## config.mk

```make
export PLATFORM = ihp-sg13g2
export DESIGN_NAME = ps2_numeric_entry
export DESIGN_NICKNAME = d
export VERILOG_FILES = /design/src/rtl/ps2_numeric_entry_pkg.sv /design/src/rtl/ps2_numeric_entry_frame_rx.sv /design/src/rtl/ps2_numeric_entry.sv
export SDC_FILE = /design/constraint.sdc
export NUM_CORES = 1
export LEC_CHECK = 0
export ABC_AREA = 1
export BUFFER_PORTS_ARGS = -buffer_cell sg13g2_buf_2
export CAP_MARGIN = 20
export CORE_UTILIZATION = 35
export CTS_BUF_LIST = sg13g2_buf_2
export DETAILED_ROUTE_END_ITERATION = 7
export SYNTH_ARGS = -nofsm -noshare
export SYNTH_HDL_FRONTEND = slang
export SYNTH_SLANG_ARGS = --single-unit
export TNS_END_PERCENT = 20
```

## constraint.sdc

```tcl
create_clock -name clk_i -period 3.8 [get_ports clk_i]
set_input_delay 0 -clock clk_i [delete_from_list [all_inputs] [get_ports clk_i]]
set_output_delay 0 -clock clk_i [all_outputs]
set_load 0.01 [all_outputs]
```

## src/rtl/ps2_numeric_entry_pkg.sv

```systemverilog
// Shared definitions for the PS/2 numeric entry block: set-2 scancodes, the
// frame receiver state encoding, and the digit decode helper.
package ps2_numeric_entry_pkg;

  typedef enum logic {
    RX_IDLE = 1'b0,
    RX_RECV = 1'b1
  } rx_state_e;

  localparam logic [7:0] SC_BREAK = 8'hF0;
  localparam logic [7:0] SC_EXT   = 8'hE0;
  localparam logic [7:0] SC_ENTER = 8'h5A;
  localparam logic [7:0] SC_BKSP  = 8'h66;
  localparam logic [7:0] SC_ESC   = 8'h76;
  localparam logic [7:0] SC_D0    = 8'h45;
  localparam logic [7:0] SC_D1    = 8'h16;
  localparam logic [7:0] SC_D2    = 8'h1E;
  localparam logic [7:0] SC_D3    = 8'h26;
  localparam logic [7:0] SC_D4    = 8'h25;
  localparam logic [7:0] SC_D5    = 8'h2E;
  localparam logic [7:0] SC_D6    = 8'h36;
  localparam logic [7:0] SC_D7    = 8'h3D;
  localparam logic [7:0] SC_D8    = 8'h3E;
  localparam logic [7:0] SC_D9    = 8'h46;

  // Bit 4 flags a digit key; bits 3:0 carry its value.
  function automatic logic [4:0] digit_decode(input logic [7:0] code);
    case (code)
      SC_D0:   return 5'h10;
      SC_D1:   return 5'h11;
      SC_D2:   return 5'h12;
      SC_D3:   return 5'h13;
      SC_D4:   return 5'h14;
      SC_D5:   return 5'h15;
      SC_D6:   return 5'h16;
      SC_D7:   return 5'h17;
      SC_D8:   return 5'h18;
      SC_D9:   return 5'h19;
      default: return 5'h00;
    endcase
  endfunction

endpackage

```

## src/rtl/ps2_numeric_entry_frame_rx.sv

```systemverilog
// PS/2 device-to-host frame receiver: synchronisers, falling-edge detect, frame FSM,
// timeout and optional odd-parity check (enabled by defining PS2_PARITY_CHECK_EN).
module ps2_numeric_entry_frame_rx
  import ps2_numeric_entry_pkg::*;
#(
  parameter int TIMEOUT_CYCLES = 100000
) (
  input  logic       clk_i,
  input  logic       rst_i,
  input  logic       ps2_clk_i,
  input  logic       ps2_data_i,
  output logic [7:0] byte_o,
  output logic       byte_strobe_o,
  output logic       frame_err_o,
  output rx_state_e  state_o
);

  localparam int TW = $clog2(TIMEOUT_CYCLES + 1);

  logic [2:0]    ps2_clk_sync_q;
  logic [1:0]    ps2_data_sync_q;
  rx_state_e     state_q;
  logic [3:0]    bitcnt_q;
  logic [7:0]    shift_q;
  logic [TW-1:0] tmo_q;
  logic          byte_strobe_q;
  logic          frame_err_q;
  logic          fall;
  logic          data_bit;
  logic          frame_ok;
`ifdef PS2_PARITY_CHECK_EN
  logic          par_q;
`endif

  always_comb begin
    fall     = ps2_clk_sync_q[2] & ~ps2_clk_sync_q[1];
    data_bit = ps2_data_sync_q[1];
`ifdef PS2_PARITY_CHECK_EN
    // par_q holds the XOR of the 8 data bits and the parity bit: must be odd.
    frame_ok = data_bit & par_q;
`else
    frame_ok = data_bit;
`endif
  end

  always_ff @(posedge clk_i) begin
    if (rst_i) begin
      ps2_clk_sync_q  <= 3'b111;
      ps2_data_sync_q <= 2'b11;
      state_q         <= RX_IDLE;
      bitcnt_q        <= 4'd0;
      shift_q         <= 8'd0;
      tmo_q           <= '0;
      byte_strobe_q   <= 1'b0;
      frame_err_q     <= 1'b0;
`ifdef PS2_PARITY_CHECK_EN
      par_q           <= 1'b0;
`endif
    end else begin
      ps2_clk_sync_q  <= {ps2_clk_sync_q[1:0], ps2_clk_i};
      ps2_data_sync_q <= {ps2_data_sync_q[0], ps2_data_i};
      byte_strobe_q   <= 1'b0;
      frame_err_q     <= 1'b0;
      case (state_q)
        RX_IDLE: begin
          tmo_q <= '0;
          if (fall && !data_bit) begin
            state_q  <= RX_RECV;
            bitcnt_q <= 4'd0;
`ifdef PS2_PARITY_CHECK_EN
            par_q    <= 1'b0;
`endif
          end
        end
        RX_RECV: begin
          if (fall) begin
            tmo_q <= '0;
            if (bitcnt_q < 4'd9) begin
              if (bitcnt_q < 4'd8) shift_q <= {data_bit, shift_q[7:1]};
`ifdef PS2_PARITY_CHECK_EN
              par_q <= par_q ^ data_bit;
`endif
              bitcnt_q <= bitcnt_q + 4'd1;
            end else begin
              state_q       <= RX_IDLE;
              byte_strobe_q <= frame_ok;
              frame_err_q   <= ~frame_ok;
            end
          end else if (tmo_q == TW'(TIMEOUT_CYCLES - 1)) begin
            state_q     <= RX_IDLE;
            frame_err_q <= 1'b1;
            tmo_q       <= '0;
          end else begin
            tmo_q <= tmo_q + 1'b1;
          end
        end
        default: state_q <= RX_IDLE;
      endcase
    end
  end

  assign byte_o        = shift_q;
  assign byte_strobe_o = byte_strobe_q;
  assign frame_err_o   = frame_err_q;
  assign state_o       = state_q;

endmodule

```

## src/rtl/ps2_numeric_entry.sv

```systemverilog
// PS/2 keypad front end: decodes set-2 scancodes into a decimal entry and commits it on Enter.
// Optional odd-parity frame checking is enabled by defining PS2_PARITY_CHECK_EN.
module ps2_numeric_entry
  import ps2_numeric_entry_pkg::*;
#(
  parameter int DATA_W         = 14,
  parameter int TIMEOUT_CYCLES = 100000
) (
  input  logic              clk_i,
  input  logic              rst_i,
  input  logic              ps2_clk_i,
  input  logic              ps2_data_i,
  output logic [DATA_W-1:0] value_o,
  output logic              value_valid_o,
  output logic [DATA_W-1:0] entry_o,
  output logic              frame_err_o,
  output rx_state_e         rx_state_o,
  output logic [1:0]        flags_o
);

  localparam int CW = DATA_W + 4;
  localparam logic [CW-1:0] MAX_VAL = CW'({DATA_W{1'b1}});

  logic [7:0]        rx_byte;
  logic              rx_strobe;
  logic [DATA_W-1:0] entry_q;
  logic [DATA_W-1:0] value_q;
  logic              value_valid_q;
  logic              brk_q;
  logic              ext_q;
  logic [4:0]        dig;
  logic [CW-1:0]     entry_cand;
  logic [DATA_W-1:0] entry_div10;

  ps2_numeric_entry_frame_rx #(
    .TIMEOUT_CYCLES(TIMEOUT_CYCLES)
  ) u_frame_rx (
    .clk_i        (clk_i),
    .rst_i        (rst_i),
    .ps2_clk_i    (ps2_clk_i),
    .ps2_data_i   (ps2_data_i),
    .byte_o       (rx_byte),
    .byte_strobe_o(rx_strobe),
    .frame_err_o  (frame_err_o),
    .state_o      (rx_state_o)
  );

  always_comb begin
    dig         = digit_decode(rx_byte);
    entry_cand  = (CW'(entry_q) << 3) + (CW'(entry_q) << 1) + CW'(dig[3:0]);
    entry_div10 = entry_q / DATA_W'(10);
  end

  always_ff @(posedge clk_i) begin
    if (rst_i) begin
      entry_q       <= '0;
      value_q       <= '0;
      value_valid_q <= 1'b0;
      brk_q         <= 1'b0;
      ext_q         <= 1'b0;
    end else begin
      value_valid_q <= 1'b0;
      if (rx_strobe) begin
        if (brk_q) begin
          // Byte after F0 is the released key: swallow it.
          brk_q <= 1'b0;
          ext_q <= 1'b0;
        end else if (rx_byte == SC_BREAK) begin
          brk_q <= 1'b1;
        end else if (rx_byte == SC_EXT) begin
          ext_q <= 1'b1;
        end else begin
          ext_q <= 1'b0;
          if (dig[4]) begin
            if (entry_cand <= MAX_VAL) entry_q <= entry_cand[DATA_W-1:0];
          end else begin
            case (rx_byte)
              SC_ENTER: begin
                value_q       <= entry_q;
                value_valid_q <= 1'b1;
                entry_q       <= '0;
              end
              SC_BKSP: entry_q <= entry_div10;
              SC_ESC:  entry_q <= '0;
              default: ;
            endcase
          end
        end
      end
    end
  end

  assign value_o       = value_q;
  assign value_valid_o = value_valid_q;
  assign entry_o       = entry_q;
  assign flags_o       = {brk_q, ext_q};

endmodule
```

==> impl_results.md, run 1 <==
* Reg area at 3330 µm²
* Routed WL at 14.0 mm
* Nets at 715
* Cell repeated most along the worst path: nand2_2
* Max-fanout violation count at 1
* Wirelength per Cell at 19.5 µm
* Power Dens Cells at 139 nW/µm²
* Post-synthesis sequential area ratio at 40.8%
* Initial antenna violation count at 0
* Fin util at 39.1%
* Setup bufs post-CTS at 0
* Library cells used by synthesis at 36
* Vias in the first global route at 3,941
* DR iter-0 viols at 190
* CTS tree: done
* Static Leak at 0.900 µW
* Worst hold path class: primary input to flip-flop
* Post-synth top area cell: dfrbpq_1
* Clk Latency, worst-skew pair at 340 ps
* Placer Congestion at 0.469
* Max_cap viols at 0
* CTS Buf Count at 17
* Yosys top cell area share at 40.8%
* Max-slew violations at 0
* # fillers at 1,511
* Final setup violating endpoints at 0
* Well Taps at 0
* Initial Util at 35.5%
* FF+latch count, synth at 68
* Wire length on Metal3 at 6.06 mm
* Final TNS setup at 0 ps
* Metal2 Routed Length at 7.65 mm
* CORE AREA at 23,000 µm²
* Synth area leaders: dfrbpq_1 41%, nand2_1 7.0%, o21ai_1 6.1%
* Mapped Area at 8170 µm²
* CP max stage delay at 340 ps
* VDD IR max at 0.00231 V
* Vias at 3,884
* Reg clk slew, reported paths at 70 ps
* Post-DRT Antenna Nets at 0
* Vias per cell at 5.39
* Diode count at 0
* Residual DRC count at 0
* Wire length on Metal4 at 292 µm
* Number of port buffers at 36
* Clk_skew at 16.3 ps
* Least-Margin Pin Slew at 364 ps
* Die Wd at 188 µm
* GRT Util Overall at 5.54%
* Pwr Total at 1250 µW
* Fmax at 0.309 GHz
* Cells after Synth at 593
* Synth top cells by count: 79 x nand2_1, 68 x dfrbpq_1, 68 x inv_1, 55 x o21ai_1, 53 x a21oi_1
* Failing checks: fanout limit
* Root Buffer: buf_2
* Ys Warns at 1
* Outcome: finished, violations left
* HPWL Detailed at 10.8 mm
* Min Hold Slack at 197 ps
* CTS sink count at 68
* Worst EP arrival at 3470 ps
* Die H at 188 µm
* Required @ worst endpoint at 4030 ps
* Fin crit share at 85.3%
* Ys flop type: dfrbpq_1
* RSZ-0062 raised after global routing: false
* Type of element launching the critical path: flip-flop
* Full die area at 35,300 µm²
* Share of post-route cells with drive strength above 1 at 15.5%
* Drt first pass iters at 4
* Syn avg cell area at 13.8 µm²
* Final Hold Viols at 0
* Clock Path Buffers at 2
* Most frequent cell after synthesis: nand2_1
* H-Tree Depth at 4
* Multi-input combinational cell area at 3970 µm²
* Relative slew margins at 85.5%
* I/O pin cnt at 37
* P&R area growth vs syn at 10.2%
* Grt total ovfl at 0
* Largest net degree at the start of global routing at 17
* Worst setup EP type: flip-flop
* Max Used Layer: Metal5
* Global-route wire length before repair at 22.9 mm
* Crit Path Max Fanout at 7
* CP Class: flip-flop to flip-flop
* Final min period at 3240 ps
* Critical-path top delay cell: dfrbpq_1
* # rows at 40
## worst max-delay path: cells and delay by family (launching register included)
family	cells	cell delay, ps
flip-flops	1	340
AND/OR/NAND/NOR	26	1910
XOR/XNOR	2	230
buffers and inverters	3	150
AO/OA/AOI/OAI	4	510
## layout make-up
cell class,count,area share [%]
Tie cell,68,5.48
Clock inverter,12,0.726
Sequential cell,68,37.0
Multi-Input combinational cell,419,44.1
Timing Repair Buffer,61,5.95
Inverter,76,4.96
Clock buffer,17,1.71
## flip-flops by register name, summed over array words and instances, names as in the netlist, 2 cells and up
register,cells
u_frame_rx.bitcnt_q,4
u_frame_rx.byte_o,8
u_frame_rx.ps2_data_sync_q,2
u_frame_rx.tmo_q,17
entry_o,14
value_o,14
u_frame_rx.ps2_clk_sync_q,3
## placed cells by master, fill, tap and decap left out, drive strengths merged, types with 3 or more instances in the layout
| master | synthesis | final |
|---|---|---|
| a21oi | 57 | 57 |
| a221oi | 3 | 3 |
| a22oi | 9 | 9 |
| buf | 29 | 75 |
| dfrbpq | 68 | 68 |
| dlygate4sd3 | 0 | 3 |
| inv | 76 | 88 |
| nand2 | 118 | 118 |
| nand2b | 10 | 10 |
| nand3 | 33 | 33 |
| nand3b | 4 | 4 |
| nor2 | 46 | 46 |
| nor2b | 8 | 8 |
| nor3 | 27 | 27 |
| nor4 | 7 | 7 |
| o21ai | 55 | 55 |
| tiehi | 1 | 68 |
| xnor2 | 15 | 15 |
| xor2 | 17 | 17 |
## layer usage
metal / up-vias / track usage [%]
Metal5: - / 0
Metal4: 6 / 0.340
Metal1: 2151 / -
Metal2: 1677 / 13.4
Metal3: 50 / 8.96
## power breakdown
part / internal (µW) / switching, µW / total [µW]
Clock: 96.5 / 175 / 273
Combinational: 5.48 / 16.2 / 21.7
Sequential: 957 / 0.814 / 958
Total: 1060 / 192 / 1250
## worst paths after layout
kind | slack, ps | startpoint | depth (start not counted) | endpoint
setup / recovery | 560 | entry_o[11] | 35 | entry_o[1]
hold / removal | 200 | ps2_clk_i | 3 | u_frame_rx.ps2_clk_sync_q[0]
setup reg to reg | 560 | entry_o[11] | 35 | entry_o[1]
hold reg to reg | 270 | u_frame_rx.ps2_clk_sync_q[0] | 1 | u_frame_rx.ps2_clk_sync_q[1]
## cell families (layout without fill, tap and decap cells)
kind of cell           count (synthesis)  in the layout  share of synthesized area, %
AO/OA/AOI/OAI                        126            126                          14.7
XOR/XNOR                              32             32                          5.69
buffers and inverters                105            166                          10.5
flip-flops                            68             68                          40.8
other                                  1             68                        0.0889
AND/OR/NAND/NOR                      261            261                          28.2
## stage by stage
stage          instances  worst slack (ps)  area, µm²
2_1_floorplan        660               973       8650
3_3_place_gp         689               608       8730
3_5_place_dp         689               560       8730
4_1_cts              721               548       9000
5_1_grt              721               179       9000
6_report             721               559       9000
## repair_timing
action / 4_1_cts / 5_1_grt
endpoints found under the hold margin: 5 / 0
hold buffers: 3 / 0
gates resized for setup: 0 / 0
(Power assumes the default switching activity.)
==> run 2, diff against run 1 <==
--- a/config.mk
+++ b/config.mk
@@ -5,12 +5,12 @@
 export SDC_FILE = /design/constraint.sdc
 export NUM_CORES = 1
 export LEC_CHECK = 0
-export ABC_AREA = 1
 export BUFFER_PORTS_ARGS = -buffer_cell sg13g2_buf_2
 export CAP_MARGIN = 20
 export CORE_UTILIZATION = 35
 export CTS_BUF_LIST = sg13g2_buf_2
 export DETAILED_ROUTE_END_ITERATION = 7
+export PLACE_DENSITY = 0.55
 export SYNTH_ARGS = -nofsm -noshare
 export SYNTH_HDL_FRONTEND = slang
 export SYNTH_SLANG_ARGS = --single-unit
==> impl_results.md, run 2 <==
* Synth top cells by count: 90 x nand2_1, 78 x a21oi_1, 78 x nor2_1, 68 x dfrbpq_1, 68 x o21ai_1
* Endpoint of the worst register-to-register path: entry_o[0]
* Max_cap viols at 0 (unchanged)
* Mapped Area at 10,200 µm² (+25%)
* Placer Congestion at 0.466 (-0.66%)
* Diode count at 0 (unchanged)
* Biggest register: u_frame_rx.tmo_q
* Worst EP arrival at 2920 ps (-550 ps)
* P&R area growth vs syn at 8.35%
* Max-fanout violation count at 1 (unchanged)
* Vias at 5,498 (+42%)
* Clk_skew at 16.1 ps (-0.269 ps)
* DR iter-0 viols at 294 (+55%)
* Wire length on Metal3 at 9.37 mm (+55%)
* CTS Buf Count at 17 (unchanged)
* Final setup violating endpoints at 0 (unchanged)
* Multi-input combinational cell area at 5970 µm² (+50%)
* Least-Margin Pin Slew at 556 ps (+192 ps)
* CORE AREA at 28,300 µm² (+23%)
* CP Class: flip-flop to flip-flop
* Clk Latency, worst-skew pair at 340 ps (about the same)
* Ys Warns at 1 (unchanged)
* Failing checks: fanout limit
* Routed WL at 21.6 mm (+54%)
* Max-slew violations at 0 (unchanged)
* Syn avg cell area at 13.0 µm² (-5.6%)
* Vias per cell at 6.02 (+12%)
* Setup ws final at 1100 ps (+543 ps)
* Drt first pass iters at 4 (unchanged)
* VDD IR max at 0.00430 V (+86%)
* RSZ-0062 raised after global routing: false
* Final TNS setup at 0 ps (unchanged)
* Hold Buf Count CTS at 5 (+2)
* Largest net degree at the start of global routing at 17 (unchanged)
* Nets at 907 (+27%)
* Cells on Worst Hold Path at 1 (-2)
* CTS sink count at 68 (unchanged)
* Share of post-route cells with drive strength above 1 at 7.34% (-8.2 points)
* I/O pin cnt at 37 (unchanged)
* Cells after Synth at 784 (+32%)
* Yosys top cell area share at 32.7% (-8.1 points)
* Worst r2r path cells at 14 (-60%)
* Most frequent cell after synthesis: nand2_1
* Most frequent cells in the layout: 90 x nand2_1, 78 x nor2_1, 78 x a21oi_1
* Metal2 Routed Length at 11.5 mm (+50%)
* Post-DRT Antenna Nets at 0 (unchanged)
* CTS tree: done
* Root Buffer: buf_2
* Die H at 206 µm (+9.5%)
* # rows at 44 (+10%)
* Static Leak at 1.09 µW (+21%)
* # fillers at 1,907 (+26%)
* GRT Util Overall at 6.98% (+1.4 points)
* Commonest non-fill, non-tap cell in the layout: nand2_1
* Relative slew margins at 77.8% (-7.7 points)
* Wire length on Metal4 at 702 µm (+140%)
* Outcome: finished, violations left
* Die Wd at 206 µm (+9.5%)
* Setup bufs post-CTS at 0 (unchanged)
* Fin crit share at 71.0% (-14 points)
* Place WS at 1120 ps (+559 ps)
* Post-synthesis sequential area ratio at 32.7% (-8.1 points)
* Hold Path End: u_frame_rx.ps2_data_sync_q[1]
* Vias in the first global route at 5,588 (+42%)
* Required @ worst endpoint at 4020 ps (about the same)
* Type of element launching the critical path: flip-flop
* Worst hold path class: flip-flop to flip-flop
* Max reg flops at 17 (unchanged)
* Reg clk slew, reported paths at 70 ps (about the same)
* Crit Path Max Fanout at 8 (+1)
* Origin of the critical flop-to-flop path: entry_o[11]
* Synth area leaders: dfrbpq_1 33%, a21oi_1 6.9%, nand2_1 6.4%
* Number of port buffers at 36 (unchanged)
* Wirelength per Cell at 23.6 µm (+21%)
* Final Hold Viols at 0 (unchanged)
* Worst hold start: u_frame_rx.ps2_data_sync_q[0]
* Post-synth top area cell: dfrbpq_1
* Global-route wire length before repair at 34.7 mm (+51%)
* Initial antenna violation count at 0 (unchanged)
* Library cells used by synthesis at 38 (+5.6%)
* Power Dens Cells at 113 nW/µm² (-19%)
* Well Taps at 0 (unchanged)
* Worst Setup SP: entry_o[11]
* Residual DRC count at 0 (unchanged)
* Initial Util at 36.1% (+0.57 points)
* Reg area at 3330 µm² (unchanged)
* Worst setup EP type: flip-flop
* H-Tree Depth at 4 (unchanged)
* Post-cts sizing count at 0 (unchanged)
* Reg2Reg Setup Slack at 1100 ps (+540 ps)
* Clock Path Buffers at 2 (unchanged)
* Fmax at 0.371 GHz (+20%)
* Ys flop type: dfrbpq_1
* Final min period at 2700 ps (-543 ps)
* FF+latch count, synth at 68 (unchanged)
* Full die area at 42,300 µm² (+20%)
* HPWL Detailed at 17.1 mm (+59%)
* Grt total ovfl at 0 (unchanged)
-- run 2: changes by cell type in the layout (fill, tap and decap cells not counted), moves of 18 or more --
| cell | change |
|---|---|
| buf_1 | +46 |
| or2_1 | +18 |
| a221oi_1 | +19 |
| nand2b_1 | +19 |
| nor2_1 | +32 |
| xnor2_1 | +23 |
| inv_1 | -48 |
| a21oi_1 | +25 |
| a22oi_1 | +20 |
| nand2_2 | -38 |
| and2_1 | +22 |
-- run 2: worst max-delay path, stage by stage, from the launching register on --
cell	delay, ps
dfrbpq_1	240
buf_1	180
inv_1	200
nor4_1	170
a221oi_1	120
o21ai_1	340
nor2_1	180
a221oi_1	240
a21o_1	200
nand2_2	80
buf_1	140
or2_1	130
a21o_1	110
a221oi_1	140
or2_1	100
-- run 2: per-stage QoR --
step,total power [µW],utilization (%),hold slack (ps),instance area (µm²),std cells
after floorplan,989,-,105,10700,851
after global placement,993,38.0,164,10700,879
after detailed placement,994,38.0,164,10700,879
after CTS,1260,39.1,300,11000,913
after global routing,1290,39.1,316,11000,913
final,1250,39.1,292,11000,913
-- run 2: cell type report --
cell class / instances / area share (%)
tie: 68 / 4.47
inverter: 22 / 1.12
sequential: 68 / 30.2
clock buffer: 17 / 1.40
multi-input combinational: 617 / 54.1
clock inverter: 12 / 0.592
timing repair buffer: 109 / 8.17
-- run 2: worst max path at each step --
stage / endpoint
2_1_floorplan: entry_o[0]
5_1_grt: entry_o[0]
3_3_place_gp: entry_o[0]
6_report: entry_o[0]
4_1_cts: entry_o[0]
3_5_place_dp: entry_o[0]
-- run 2: routing by layer --
metal	vias up	share of wire (%)	track usage, %
Metal4	0	3.3	0
Metal1	2913	-	-
Metal2	2484	53	17.5
Metal5	-	0	0
Metal3	101	43	11.1
-- run 2: cell families after synthesis --
family	count (synthesis)	synth area share, %
mux	5	0.890
compound gates	214	21.4
xor+xnor	47	6.69
buf+inv	98	8.64
other cells	1	0.0712
flops	68	32.7
simple gates	351	29.6
-- run 2: where the power goes --
part           total (µW)  switching, µW  internal (µW)
Combinational        21.3           15.0           6.28
Clock                 269            172           96.4
Sequential            958          0.902            957
